[src/rtl/rssi_meas_ctrl.sv]
// RSSI measurement sequencer: clear datapath, discard warm-up strobes, gather samples, report.
// Optional link_ok hysteresis is enabled by defining RSSI_CTRL_HYST_EN.
module rssi_meas_ctrl #(
  parameter int unsigned CLR_CYCLES = 4,
  parameter int unsigned TIMEOUT    = 4096,
  parameter int unsigned HYST       = 4
) (
  input  logic       clk,
  input  logic       rst_n,
  input  logic       start,
  input  logic       abort,
  input  logic       ben,
  input  logic [7:0] rssi_in,
  input  logic       rssi_vld,
  input  logic [7:0] cfg_warmup,
  input  logic [7:0] cfg_nmeas,
  input  logic [7:0] thr,
  output logic       dp_clr,
  output logic       meas_en,
  output logic       busy,
  output logic       done,
  output logic       err,
  output logic [7:0] rssi_last,
  output logic [7:0] rssi_min,
  output logic [7:0] rssi_max,
  output logic       link_ok
);

  // One shared counter serves CLEAR cycles, WARMUP strobes and the MEASURE timeout.
  localparam int unsigned TW  = $clog2(TIMEOUT + 1);
  localparam int unsigned CLW = $clog2(CLR_CYCLES + 1);
  localparam int unsigned CW0 = (TW > 8) ? TW : 8;
  localparam int unsigned CW  = (CLW > CW0) ? CLW : CW0;
  localparam logic [CW-1:0] CLR_LAST = CW'(CLR_CYCLES - 1);
  localparam logic [CW-1:0] TO_LAST  = CW'(TIMEOUT - 1);

  localparam logic [2:0] IDLE    = 3'd0;
  localparam logic [2:0] CLEAR   = 3'd1;
  localparam logic [2:0] WARMUP  = 3'd2;
  localparam logic [2:0] MEASURE = 3'd3;
  localparam logic [2:0] REPORT  = 3'd4;

  logic [2:0]    state_q, state_d;
  logic [CW-1:0] cnt_q, cnt_d;
  logic [7:0]    smp_cnt_q, smp_cnt_d;
  logic [7:0]    warm_q, warm_d, nmeas_q, nmeas_d, thr_q, thr_d;
  logic [7:0]    cur_last_q, cur_last_d, cur_min_q, cur_min_d, cur_max_q, cur_max_d;
  logic [7:0]    last_q, min_q, max_q;
  logic          err_q, link_q, link_d;
  logic          rep_go, timed_out;
  logic [7:0]    nmeas_eff;

  assign nmeas_eff = (nmeas_q == 8'd0) ? 8'd1 : nmeas_q;

  always_comb begin
    state_d    = state_q;
    cnt_d      = cnt_q;
    smp_cnt_d  = smp_cnt_q;
    warm_d     = warm_q;
    nmeas_d    = nmeas_q;
    thr_d      = thr_q;
    cur_last_d = cur_last_q;
    cur_min_d  = cur_min_q;
    cur_max_d  = cur_max_q;
    rep_go     = 1'b0;
    timed_out  = 1'b0;
    case (state_q)
      IDLE: begin
        if (start) begin
          state_d    = CLEAR;
          cnt_d      = '0;
          smp_cnt_d  = 8'd0;
          warm_d     = cfg_warmup;
          nmeas_d    = cfg_nmeas;
          thr_d      = thr;
          cur_last_d = 8'd0;
          cur_min_d  = 8'd0;
          cur_max_d  = 8'd0;
        end
      end
      CLEAR: begin
        if (cnt_q == CLR_LAST) begin
          state_d = WARMUP;
          cnt_d   = '0;
        end else begin
          cnt_d = cnt_q + CW'(1);
        end
      end
      WARMUP: begin
        if (warm_q == 8'd0) begin
          state_d = MEASURE;
          cnt_d   = '0;
        end else if (ben) begin
          if (cnt_q[7:0] + 8'd1 == warm_q) begin
            state_d = MEASURE;
            cnt_d   = '0;
          end else begin
            cnt_d = cnt_q + CW'(1);
          end
        end
      end
      MEASURE: begin
        // A sample arriving on the timeout cycle wins over the timeout.
        if (rssi_vld) begin
          cnt_d      = '0;
          cur_last_d = rssi_in;
          if (smp_cnt_q == 8'd0 || rssi_in < cur_min_q) cur_min_d = rssi_in;
          if (smp_cnt_q == 8'd0 || rssi_in > cur_max_q) cur_max_d = rssi_in;
          smp_cnt_d = smp_cnt_q + 8'd1;
          if (smp_cnt_d == nmeas_eff) begin
            state_d = REPORT;
            rep_go  = 1'b1;
          end
        end else if (cnt_q == TO_LAST) begin
          state_d   = REPORT;
          rep_go    = 1'b1;
          timed_out = 1'b1;
        end else begin
          cnt_d = cnt_q + CW'(1);
        end
      end
      REPORT:  state_d = IDLE;
      default: state_d = IDLE;
    endcase
    if (abort) begin
      state_d = IDLE;
      rep_go  = 1'b0;
    end
  end

  always_comb begin
`ifdef RSSI_CTRL_HYST_EN
    logic [7:0] thr_lo;
    thr_lo = (32'(thr_q) < HYST) ? 8'd0 : thr_q - 8'(HYST);
    if (cur_min_d >= thr_q)     link_d = 1'b1;
    else if (cur_min_d < thr_lo) link_d = 1'b0;
    else                         link_d = link_q;
`else
    link_d = (cur_min_d >= thr_q);
`endif
    if (timed_out) link_d = 1'b0;
  end

  always_ff @(posedge clk or negedge rst_n) begin
    if (!rst_n) begin
      state_q    <= IDLE;
      cnt_q      <= '0;
      smp_cnt_q  <= 8'd0;
      warm_q     <= 8'd0;
      nmeas_q    <= 8'd0;
      thr_q      <= 8'd0;
      cur_last_q <= 8'd0;
      cur_min_q  <= 8'd0;
      cur_max_q  <= 8'd0;
      last_q     <= 8'd0;
      min_q      <= 8'd0;
      max_q      <= 8'd0;
      err_q      <= 1'b0;
      link_q     <= 1'b0;
    end else begin
      state_q    <= state_d;
      cnt_q      <= cnt_d;
      smp_cnt_q  <= smp_cnt_d;
      warm_q     <= warm_d;
      nmeas_q    <= nmeas_d;
      thr_q      <= thr_d;
      cur_last_q <= cur_last_d;
      cur_min_q  <= cur_min_d;
      cur_max_q  <= cur_max_d;
      if (rep_go) begin
        last_q <= cur_last_d;
        min_q  <= cur_min_d;
        max_q  <= cur_max_d;
        err_q  <= timed_out;
        link_q <= link_d;
      end
    end
  end

  assign dp_clr    = (state_q == CLEAR);
  assign meas_en   = (state_q == WARMUP) || (state_q == MEASURE);
  assign busy      = (state_q != IDLE);
  assign done      = (state_q == REPORT);
  assign err       = err_q;
  assign rssi_last = last_q;
  assign rssi_min  = min_q;
  assign rssi_max  = max_q;
  assign link_ok   = link_q;

endmodule

[config.mk]
export PLATFORM = asap7
export DESIGN_NAME = rssi_meas_ctrl
export DESIGN_NICKNAME = d
export VERILOG_FILES = /design/src/rtl/rssi_meas_ctrl.sv
export SDC_FILE = /design/constraint.sdc
export NUM_CORES = 1
export LEC_CHECK = 0
export BUFFER_PORTS_ARGS = -buffer_cell BUFx2_ASAP7_75t_R
export CAP_MARGIN = 20
export CELL_PAD_IN_SITES_DETAIL_PLACEMENT = 0
export CELL_PAD_IN_SITES_GLOBAL_PLACEMENT = 2
export CORE_ASPECT_RATIO = 1.2
export CORE_MARGIN = 1.5
export CORE_UTILIZATION = 36
export CORNER = TC
export DETAILED_ROUTE_END_ITERATION = 7
export HOLD_SLACK_MARGIN = 5.0
export PLACE_DENSITY_LB_ADDON = 0.05
export SKIP_LAST_GASP = 1
export SLEW_MARGIN = 25
export SYNTH_ARGS = -nofsm -noshare
export SYNTH_HDL_FRONTEND = slang
export SYNTH_SLANG_ARGS = --single-unit
[constraint.sdc]
# times in ps, capacitances in fF
create_clock -name clk -period 395 [get_ports clk]
set_clock_uncertainty 20 [all_clocks]
set_input_delay 39.5 -clock clk [delete_from_list [all_inputs] [get_ports clk]]
set_output_delay 39.5 -clock clk [all_outputs]
set_load 2 [all_outputs]
==> metrics.yaml, run 1 <==
initial_cell_density_of_the_core_pct: 36.8
drt-initial-drc-count: 134
drcViolationCount: 0
critical_path.cell_chain: "BUFx3, AND3x1, OR3x1, AO21x1, AO221x2, AO32x1, OA211x2, OA211x2, OR3x1, OA21x2"
drive_gt1_share_pct: 45.1
unrepaired_setup_endpoints_after_global_routing: "yes"
htree_num_levels: 3
grt_start_max_net_pins: 50
timing.max_cap.violations: 0
finalSetupTns_ps: -73.1
report.final.hold_viol_count: 0
die_w_um: 16.8
syn-cell-area_um2: 81.9
drt-vias-per-instance: 6.24
final_cell_utilization_of_the_core_pct: 49.3
synth.ff_latch_count: 98
first_global_vias: 6115
yosys_most_used_dff: "DFFASRHQNx1_ASAP7_75t_R"
end_kind: "register"
synth_async_sr_flop_share_pct: 100
worst_setup_hold_path_clk_slew_ps: 32
tightest_slew_ps: 158
dp_worst_setup_slack_ps: -12.9
critPathMaxFanout: 8
powerDensity_nw_per_um2: 10700
crit_slowest_cell: "DFFASRHQNx1_ASAP7_75t_R"
die_footprint_um2: 327
synth.yosys.warnings: 1
worst_setup_path_start_kind: "register"
net-switching-power_mw: 0.453
criticalPathCategory: "reg -> reg"
m3_wirelength_mm: 1.10
portBuffers: 67
critical-path-top-delay-family: "compound AO/OA/AOI/OAI gates"
slew_headroom_pct: 50.6
clock_path_buffers: 2
top_layer_used: "M5"
ant_diodes: 0
syn-instance-count: 577
grt_first_pass_wirelength_mm: 3.11
detail_route.wirelength.m2_um: 789
finalMaxSlewViolations: 0
ios: 68
seq_area_frac_synth_pct: 45.4
power_frac_comb_pct: 55.3
flow.area_growth_from_synthesis_pct: 33.8
postLayoutSetupSlackWorst_ps: -8.84
failed_checks: "setup timing"
layout.nets: 939
detailroute.wirelength.m4_um: 90
floorplan.core_area_um2: 222
outcome: "finished, violations left"
cts_tree: "done"
clock.fmax_mhz: 2480
drt-total-wl_mm: 2.04
post_dp_hpwl_mm: 1.48
clk_latency_ps: 70
required_ps: 440
cts_buffers: 9
all_layer_gr_usage_pct: 7.32
crit_path_max_incr_delay_ps: 68
avgRoutedWirePerCell_um: 1.98
clock_tree.root_cell: "BUFx4_ASAP7_75t_R"
internal_power_consumption_mw: 0.723
vias_post_dr: 6402
design_power_total_mw: 1.18
floorplan.rows: 60
globalplace.congestion: 0.542
place_inst: 898
worstPathBufferInverterCount: 1
period_minus_slack_ps: 404
die_height_um: 19.5
synth_area_per_cell_um2: 0.142
drtAntennaViolNets: 0
share_clk_of_total_power_pct: 13.9
post_route_fraction_of_the_period_consumed_by_the_critical_path_pct: 102
irDropWorstVdd_v: 0.00308
cp_data_arrival_time_ps: 448
timing.reg2reg.setup_slack_ps: -9
seq_power_share_pct: 30.8
final_cells: 1026
globalRouteOverflowTotal: 0
synthDistinctLibCells: 35
p_leak_nw: 89.6
cts.sink_count: 98
hp-class: "in -> async"
firstDrtPassIters: 4
timing.final.setup_violations: 27
switching_part_of_the_total_pct: 38.6
## worst paths after layout
path	end	from	depth (start not counted)
setup / recovery	link_ok$_DFFE_PN0P_	cur_min_q[6]$_DFF_PN0_	10
hold / removal	smp_cnt_q[2]$_DFFE_PN0P_	rst_n	5
setup reg to reg	link_ok$_DFFE_PN0P_	cur_min_q[6]$_DFF_PN0_	10
hold reg to reg	cnt_q[12]$_DFFE_PN0P_	cnt_q[12]$_DFFE_PN0P_	1
max in group asynchronous	cnt_q[3]$_DFFE_PN0P_	rst_n	6
min in group clk	warm_q[4]$_DFFE_PN0P_	cfg_warmup[4]	5
## layout by cell type (no fill, tap or decap), types with 3 or more instances in the layout
| cell type | n |
|---|---|
| AO22x1_ASAP7_75t_R | 11 |
| AND4x1_ASAP7_75t_R | 13 |
| OA21x2_ASAP7_75t_R | 41 |
| AO21x2_ASAP7_75t_R | 5 |
| AO32x1_ASAP7_75t_R | 18 |
| INVx1_ASAP7_75t_R | 72 |
| AND2x2_ASAP7_75t_R | 16 |
| OR3x1_ASAP7_75t_R | 11 |
| AND3x1_ASAP7_75t_R | 21 |
| BUFx3_ASAP7_75t_R | 87 |
| NAND2x1_ASAP7_75t_R | 9 |
| TIEHIx1_ASAP7_75t_R | 98 |
| NOR2x1_ASAP7_75t_R | 34 |
| OR2x2_ASAP7_75t_R | 14 |
| OAI21x1_ASAP7_75t_R | 15 |
| BUFx2_ASAP7_75t_R | 164 |
| BUFx12f_ASAP7_75t_R | 3 |
| MAJx2_ASAP7_75t_R | 5 |
| BUFx4_ASAP7_75t_R | 9 |
| OR5x1_ASAP7_75t_R | 6 |
| XNOR2x2_ASAP7_75t_R | 20 |
| BUFx6f_ASAP7_75t_R | 8 |
| DFFASRHQNx1_ASAP7_75t_R | 98 |
| AO21x1_ASAP7_75t_R | 76 |
| OR4x1_ASAP7_75t_R | 5 |
| OA211x2_ASAP7_75t_R | 10 |
| XOR2x2_ASAP7_75t_R | 13 |
## stage by stage
| step | area (um2) | hold WS, ps |
|---|---|---|
| 2_1_floorplan | 86.2 | -1.66 |
| 3_3_place_gp | 98.4 | 39.1 |
| 3_5_place_dp | 98.4 | 40.0 |
| 4_1_cts | 108 | 5.19 |
| 5_1_grt | 110 | 12.2 |
| 6_report | 110 | 15.4 |
## worst register-to-register path, stage delays in order (launching register included)
cell	delay (ps)
DFFASRHQNx1_ASAP7_75t_R	68
BUFx3_ASAP7_75t_R	26
AND3x1_ASAP7_75t_R	17
OR3x1_ASAP7_75t_R	28
AO21x1_ASAP7_75t_R	24
AO221x2_ASAP7_75t_R	46
AO32x1_ASAP7_75t_R	45
OA211x2_ASAP7_75t_R	40
OA211x2_ASAP7_75t_R	32
OR3x1_ASAP7_75t_R	29
OA21x2_ASAP7_75t_R	24
## routing by layer
metal	up-vias	GRT usage [%]
M1	2516	-
M3	225	16.5
M2	3609	15.4
M4	52	1.38
M5	0	2.04
M6	0	0
M7	-	0
## Yosys cell counts, types with 4 or more instances
| cell type | count | area share (%) |
|---|---|---|
| DFFASRHQNx1_ASAP7_75t_R | 98 | 45 |
| AO21x1_ASAP7_75t_R | 80 | 8.6 |
| INVx1_ASAP7_75t_R | 72 | 3.8 |
| BUFx2_ASAP7_75t_R | 42 | 3.7 |
| OA21x2_ASAP7_75t_R | 41 | 5.1 |
| NOR2x1_ASAP7_75t_R | 35 | 3.7 |
| AND3x1_ASAP7_75t_R | 21 | 2.2 |
| XNOR2x2_ASAP7_75t_R | 20 | 3.9 |
| AO32x1_ASAP7_75t_R | 18 | 2.6 |
| AND2x2_ASAP7_75t_R | 16 | 1.7 |
| OAI21x1_ASAP7_75t_R | 15 | 2.1 |
| OR2x2_ASAP7_75t_R | 15 | 1.6 |
| AND4x1_ASAP7_75t_R | 13 | 1.6 |
| XOR2x2_ASAP7_75t_R | 13 | 2.5 |
| AO22x1_ASAP7_75t_R | 11 | 1.8 |
| OR3x1_ASAP7_75t_R | 11 | 1.2 |
| OA211x2_ASAP7_75t_R | 10 | 1.4 |
| NAND2x1_ASAP7_75t_R | 9 | 0.96 |
| OR5x1_ASAP7_75t_R | 6 | 0.86 |
| MAJx2_ASAP7_75t_R | 5 | 0.80 |
| OR4x1_ASAP7_75t_R | 5 | 0.62 |
| BUFx6f_ASAP7_75t_R | 4 | 0.71 |
## state kept, by name (all words and copies together), names as in the netlist
name / cells
rssi_max: 8
smp_cnt_q: 8
cnt_q: 13
warm_q: 8
state_q: 3
err: 1
link_ok: 1
cur_min_q: 8
rssi_min: 8
cur_max_q: 8
cur_last_q: 8
rssi_last: 8
thr_q: 8
nmeas_q: 8
## area by class of cell
type	count	area [um2]
flip-flops and latches	98	37.1
tie cells	98	4.29
repair buffers	263	21.7
multi-input cells	359	38.0
well taps	120	3.50
clock inverters	6	0.816
fillers	1248	113
inverters	72	3.15
clock buffers	10	0.991
## power by group through the flow
stage	Combinational, mW	Sequential, mW	Clock (mW)
2_1_floorplan	0.466	0.369	0
3_3_place_gp	0.575	0.371	0
5_1_grt	0.682	0.369	0.176
4_1_cts	0.648	0.364	0.168
6_report	0.650	0.362	0.164
3_5_place_dp	0.578	0.371	0
## kinds of logic after synthesis
| family | count (synthesis) | synth area share [%] |
|---|---|---|
| AOI/OAI and AO/OA | 187 | 23.8 |
| DFF | 98 | 45.4 |
| adders and majority gates | 5 | 0.802 |
| buffers and inverters | 119 | 8.44 |
| other | 1 | 0.0534 |
| and+or+nand+nor | 134 | 15.1 |
| xor gates and xnor gates | 33 | 6.47 |
## timing repair
item / in CTS / in global routing
hold buffers: 95 / 2
setup buffers: 7 / 3
pin swaps: 6 / 3
cloned: 0 / 3
resized for setup: 7 / 8
endpoints found under the setup margin: 41 / 34
endpoints found under the hold margin: 92 / 1
Power figures use the tool's default switching activity.
==> run 2, diff against run 1 <==
CORE_UTILIZATION = 37   (was 36)
CTS_BUF_LIST = BUFx8_ASAP7_75t_R   (was default)
==> run 2 against run 1 <==
Compared with the run above:
- the run still ends with setup timing unresolved
- design area decreased by 2.2%
- register-to-register slack improved by 4 ps
- non-clock buffer count fell by 35
- sequential power about the same
- global-route usage increased by 0.069 points
- worst setup slack better by 3.8 ps
- critical path depth stayed put
- largest cell class unchanged
- flip-flop and latch count unchanged
- combinational power decreased by 4.3%
- cell count shrank 3.6%
- sequential share of layout area increased by 0.78 points
==> metrics.yaml, run 2 (same netlist as run 1, synthesis figures left out) <==
htree_num_levels: 3
tightest_slew_ps: 180
hold-worst-slack_ps: 11.5
cp_data_arrival_time_ps: 419
r2r-end: "link_ok$_DFFE_PN0P_"
worstReg2RegStart: "cur_min_q[6]$_DFF_PN0_"
floorplan.core_area_um2: 216
timing.max_cap.violations: 0
clock.fmax_mhz: 2500
post_dp_hpwl_mm: 1.48
portBuffers: 67
globalplace.congestion: 0.561
worst_setup_hold_path_clk_slew_ps: 20
instance_area_at_placement_um2: 98.9
postLayoutSetupSlackWorst_ps: -5.07
clk_latency_ps: 56
ant_diodes: 0
crit_slowest_cell: "DFFASRHQNx1_ASAP7_75t_R"
initial_cell_density_of_the_core_pct: 37.9
post_route_fraction_of_the_period_consumed_by_the_critical_path_pct: 101
hp-class: "in -> reg"
critical-path-top-delay-family: "compound AO/OA/AOI/OAI gates"
drive_gt1_share_pct: 42.7
post-route-cell-area_um2: 107
worstPathBufferInverterCount: 1
grt_first_pass_wirelength_mm: 3.05
die_footprint_um2: 320
finalMaxSlewViolations: 0
firstDrtPassIters: 5
floorplan.rows: 59
finalSetupTns_ps: -25.2
largest_register_ff_count: 13
layout_common_cells: "122 x BUFx2_ASAP7_75t_R, 98 x DFFASRHQNx1_ASAP7_75t_R, 98 x TIEHIx1_ASAP7_75t_R, 95 x BUFx3_ASAP7_75t_R, 77 x AO21x1_ASAP7_75t_R"
critical_path.cell_chain: "XOR2x2, AND5x1, AND3x1, AO221x2, BUFx3, AO32x1, MAJx2, AND3x1, OA21x2, OA21x2"
clock_path_buffers: 2
timing.hold.worst.start: "rssi_in[6]"
clock_tree.root_cell: "BUFx8_ASAP7_75t_R"
period_minus_slack_ps: 400
drcViolationCount: 0
cts_tree: "done"
ios: 68
p_leak_nw: 88.0
cts_buffers: 9
required_ps: 414
die_w_um: 16.6
layout.nets: 904
crit_path_max_incr_delay_ps: 65
drtAntennaViolNets: 0
unrepaired_setup_endpoints_after_global_routing: "yes"
critPathMaxFanout: 7
timing.final.setup_violations: 24
cts.sink_count: 98
worst-r2r-cell-count: 10
drt-vias-per-instance: 6.41
largest-register: "cnt_q"
all_layer_gr_usage_pct: 7.38
place_inst: 901
globalRouteOverflowTotal: 0
most_common_cell_after_layout_fill_and_taps_aside: "BUFx2_ASAP7_75t_R"
min_path_cells: 3
first_global_vias: 5926
drt-initial-drc-count: 133
irDropWorstVdd_v: 0.00318
hold_end: "cur_last_q[6]$_DFF_PN0_"
failed_checks: "setup timing"
final_cells: 989
outcome: "finished, violations left"
area_of_the_multi_input_gates_um2: 38.0
fillers: 1149
end_kind: "register"
drt-total-wl_mm: 1.94
worst_setup_path_start_kind: "register"
vias_post_dr: 6340
grt_start_max_net_pins: 60
seqCellArea_um2: 37.1
avgRoutedWirePerCell_um: 1.96
timing.reg2reg.setup_slack_ps: -5
slew_headroom_pct: 43.8
powerDensity_nw_per_um2: 11100
die_height_um: 19.3
criticalPathCategory: "reg -> reg"
report.final.hold_viol_count: 0
flow.area_growth_from_synthesis_pct: 30.8
[run 2: changes by cell type in the layout (fill, tap and decap cells not counted), sizes merged]
cell	delta
BUF	-35
CKINVDC	-1
INV	+1
[run 2: how the worst max path moves through the flow]
stage | from | endpoint | slack, ps | cells after the start
6_report | cur_min_q[6]$_DFF_PN0_ | link_ok$_DFFE_PN0P_ | -5 | 10
5_1_grt | cnt_q[4]$_DFFE_PN0P_ | cnt_q[10]$_DFFE_PN0P_ | -14 | 9
4_1_cts | cnt_q[0]$_DFFE_PN0P_ | cnt_q[5]$_DFFE_PN0P_ | -10 | 9
3_5_place_dp | smp_cnt_q[3]$_DFFE_PN0P_ | link_ok$_DFFE_PN0P_ | -15 | 10
3_3_place_gp | smp_cnt_q[3]$_DFFE_PN0P_ | link_ok$_DFFE_PN0P_ | -8 | 10
2_1_floorplan | cnt_q[1]$_DFFE_PN0P_ | link_ok$_DFFE_PN0P_ | -37 | 12
[run 2: report_power, final]
| part | switching, mW | total (mW) | internal [mW] |
|---|---|---|---|
| combinational | 0.280 | 0.622 | 0.342 |
| clock | 0.108 | 0.201 | 0.0937 |
| sequential | 0.0581 | 0.363 | 0.305 |
| total | 0.446 | 1.19 | 0.740 |
[run 2: cell type report]
type / instances / share of cell area (%)
clock buffers: 10 / 1.63
well taps: 118 / 3.21
inverters: 72 / 2.94
flip-flops and latches: 98 / 34.7
repair buffers: 228 / 17.5
tie cells: 98 / 4.00
multi-input cells: 359 / 35.5
clock inverters: 6 / 0.477
[run 2: tightest hold or removal path, cell delays in order]
cell,delay [ps]
BUFx2_ASAP7_75t_R,17
BUFx3_ASAP7_75t_R,20
AO32x1_ASAP7_75t_R,25
[run 2: stage by stage]
stage / util, % / power (mW) / setup slack, ps
floorplan: - / 0.835 / -36.8
global placement: 45.8 / 0.956 / -8.42
detailed placement: 45.8 / 0.960 / -14.9
CTS: 49.0 / 1.18 / -10.4
global route: 49.6 / 1.24 / -13.5
finish: 49.6 / 1.19 / -5.07
[run 2: what timing repair did]
action                                  CTS  global route
hold buffers                             55             1
pin swaps                                 6            21
setup buffers                             5             9
endpoints found under the setup margin   41            40
cloned                                    1             1
endpoints found under the hold margin    70             1
resized for setup                         6             7
[run 2: metal layers]
layer / vias up / routed length [um] / GRT usage, %
M1: 2446 / - / -
M2: 3611 / 762 / 15.7
M3: 227 / 1030 / 16.3
M4: 56 / 88 / 1.48
M5: 0 / 60 / 2.19
M6: 0 / 0 / 0
M7: - / 0 / 0
==> run 3, diff against run 2 <==
SKIP_LAST_GASP = default   (was 1)
==> run 3 against run 2 <==
Compared with the run above:
- the run still ends with setup timing unresolved
- clock-buffer cell count unchanged
- fmax shrank 0.16%
- hold slack worse by 0.26 ps
- sequential share of layout area unchanged
- sequential power hardly changed
- flip-flop and latch count is the same
- register-to-register slack barely moved
- non-clock buffer count unchanged
- critical endpoint unchanged
- largest cell class unchanged
- largest power group unchanged
==> metrics.yaml, run 3 (same netlist as run 1, synthesis figures left out) <==
criticalPathCategory: "reg -> reg"
instance_area_at_placement_um2: 98.9
finalMaxSlewViolations: 0
timing.hold.worst.start: "rssi_in[6]"
timing.max_cap.violations: 0
layout.nets: 904
avgRoutedWirePerCell_um: 1.97
cts_tree: "done"
worst_setup_path_start_kind: "register"
ant_diodes: 0
final_cell_utilization_of_the_core_pct: 49.6
p_leak_nw: 88.0
worst_setup_hold_path_clk_slew_ps: 21
seqCellArea_um2: 37.1
largest-register: "cnt_q"
globalplace.congestion: 0.561
die_height_um: 19.3
critPathMaxFanout: 7
post_route_fraction_of_the_period_consumed_by_the_critical_path_pct: 101
report.final.hold_viol_count: 0
drtAntennaViolNets: 0
crit_path_max_incr_delay_ps: 65
critical_path.cell_chain: "XOR2x2, AND5x1, AND3x1, AO221x2, BUFx3, AO32x1, MAJx2, AND3x1, OA21x2, OA21x2"
min_path_cells: 3
drt-initial-drc-count: 122
worstReg2RegStart: "cur_min_q[6]$_DFF_PN0_"
clock.fmax_mhz: 2500
globalRouteOverflowTotal: 0
drt-total-wl_mm: 1.94
cts.sink_count: 98
postLayoutSetupSlackWorst_ps: -5.73
first_global_vias: 5930
die_w_um: 16.6
finalSetupTns_ps: -26.1
drive_gt1_share_pct: 42.7
drt-vias-per-instance: 6.41
floorplan.core_area_um2: 216
m3_wirelength_mm: 1.03
ios: 68
slew_headroom_pct: 43.2
unrepaired_setup_endpoints_after_global_routing: "yes"
grt_start_max_net_pins: 60
detailroute.wirelength.m4_um: 92
timing.reg2reg.setup_slack_ps: -6
fillers: 1149
r2r-end: "link_ok$_DFFE_PN0P_"
area_of_the_multi_input_gates_um2: 38.0
worst-r2r-cell-count: 10
flow.area_growth_from_synthesis_pct: 30.8
failed_checks: "setup timing"
clock_path_buffers: 2
tightest_slew_ps: 182
firstDrtPassIters: 5
cp_data_arrival_time_ps: 419
die_footprint_um2: 320
htree_num_levels: 3
post_dp_hpwl_mm: 1.48
period_minus_slack_ps: 401
clk_latency_ps: 56
end_kind: "register"
hp-class: "in -> reg"
layout_common_cells: "122 x BUFx2_ASAP7_75t_R, 98 x DFFASRHQNx1_ASAP7_75t_R, 98 x TIEHIx1_ASAP7_75t_R, 95 x BUFx3_ASAP7_75t_R, 77 x AO21x1_ASAP7_75t_R"
floorplan.rows: 59
drcViolationCount: 0
portBuffers: 67
outcome: "finished, violations left"
cts_buffers: 9
detail_route.wirelength.m2_um: 761
clock_tree.root_cell: "BUFx8_ASAP7_75t_R"
post-route-cell-area_um2: 107
all_layer_gr_usage_pct: 7.39
most_common_cell_after_layout_fill_and_taps_aside: "BUFx2_ASAP7_75t_R"
timing.final.setup_violations: 20
grt_first_pass_wirelength_mm: 3.05
initial_cell_density_of_the_core_pct: 37.9
powerDensity_nw_per_um2: 11100
worstPathBufferInverterCount: 1
critical-path-top-delay-family: "compound AO/OA/AOI/OAI gates"
hold_end: "cur_last_q[6]$_DFF_PN0_"
required_ps: 414
largest_register_ff_count: 13
vias_post_dr: 6340
crit_slowest_cell: "DFFASRHQNx1_ASAP7_75t_R"
irDropWorstVdd_v: 0.00320
run 3: cell counts in the layout (fill, tap and decap cells not counted):
No cell type changed its count.
run 3: cell type report:
cell class / instances / area share [%]
clock inverters: 6 / 0.477
multi-input cells: 359 / 35.5
repair buffers: 228 / 17.5
clock buffers: 10 / 1.63
well taps: 118 / 3.21
flip-flops and latches: 98 / 34.7
inverters: 72 / 2.94
tie cells: 98 / 4.00
run 3: worst min-delay path, delay by kind of cell:
kind	cells	cell delay (ps)
buf+inv	2	37
compound gates	1	26
run 3: layer usage:
| metal | part of all wire [%] | track usage [%] |
|---|---|---|
| M4 | 4.7 | 1.48 |
| M3 | 53 | 16.3 |
| M5 | 3.0 | 2.19 |
| M7 | 0 | 0 |
| M2 | 39 | 15.7 |
| M6 | 0 | 0 |
run 3: repair_timing:
action	4_1_cts	5_1_grt
endpoints found under the setup margin	41	40
pin swaps	6	24
hold buffers	55	1
resized for setup	7	6
hold endpoints to repair	70	1
setup buffers	5	9
gates cloned	1	1
run 3: metrics by stage:
stage	setup WS, ps	hold WS [ps]	total power [mW]	std cells
floorplan	-36.8	-1.66	0.835	674
global placement	-8.42	39.2	0.956	901
global route	-13.8	9.22	1.24	989
CTS	-10.4	5.61	1.18	978
finish	-5.73	11.2	1.19	989
detailed placement	-14.9	38.4	0.960	901
run 3: power by group:
part	total, mW	leakage, nW	internal (mW)	switching (mW)
Combinational	0.621	70.4	0.342	0.280
Clock	0.202	2.98	0.0937	0.108
Sequential	0.363	14.7	0.305	0.0582
run 3: worst max path at each step:
stage / start / to / slack [ps] / cells after the start
final: cur_min_q[6]$_DFF_PN0_ / link_ok$_DFFE_PN0P_ / -6 / 10
after global routing: smp_cnt_q[0]$_DFFE_PN0P_ / link_ok$_DFFE_PN0P_ / -14 / 10
after CTS: cnt_q[0]$_DFFE_PN0P_ / cnt_q[5]$_DFFE_PN0P_ / -10 / 9
after detailed placement: smp_cnt_q[3]$_DFFE_PN0P_ / link_ok$_DFFE_PN0P_ / -15 / 10
after global placement: smp_cnt_q[3]$_DFFE_PN0P_ / link_ok$_DFFE_PN0P_ / -8 / 10
after floorplan: cnt_q[1]$_DFFE_PN0P_ / link_ok$_DFFE_PN0P_ / -37 / 12
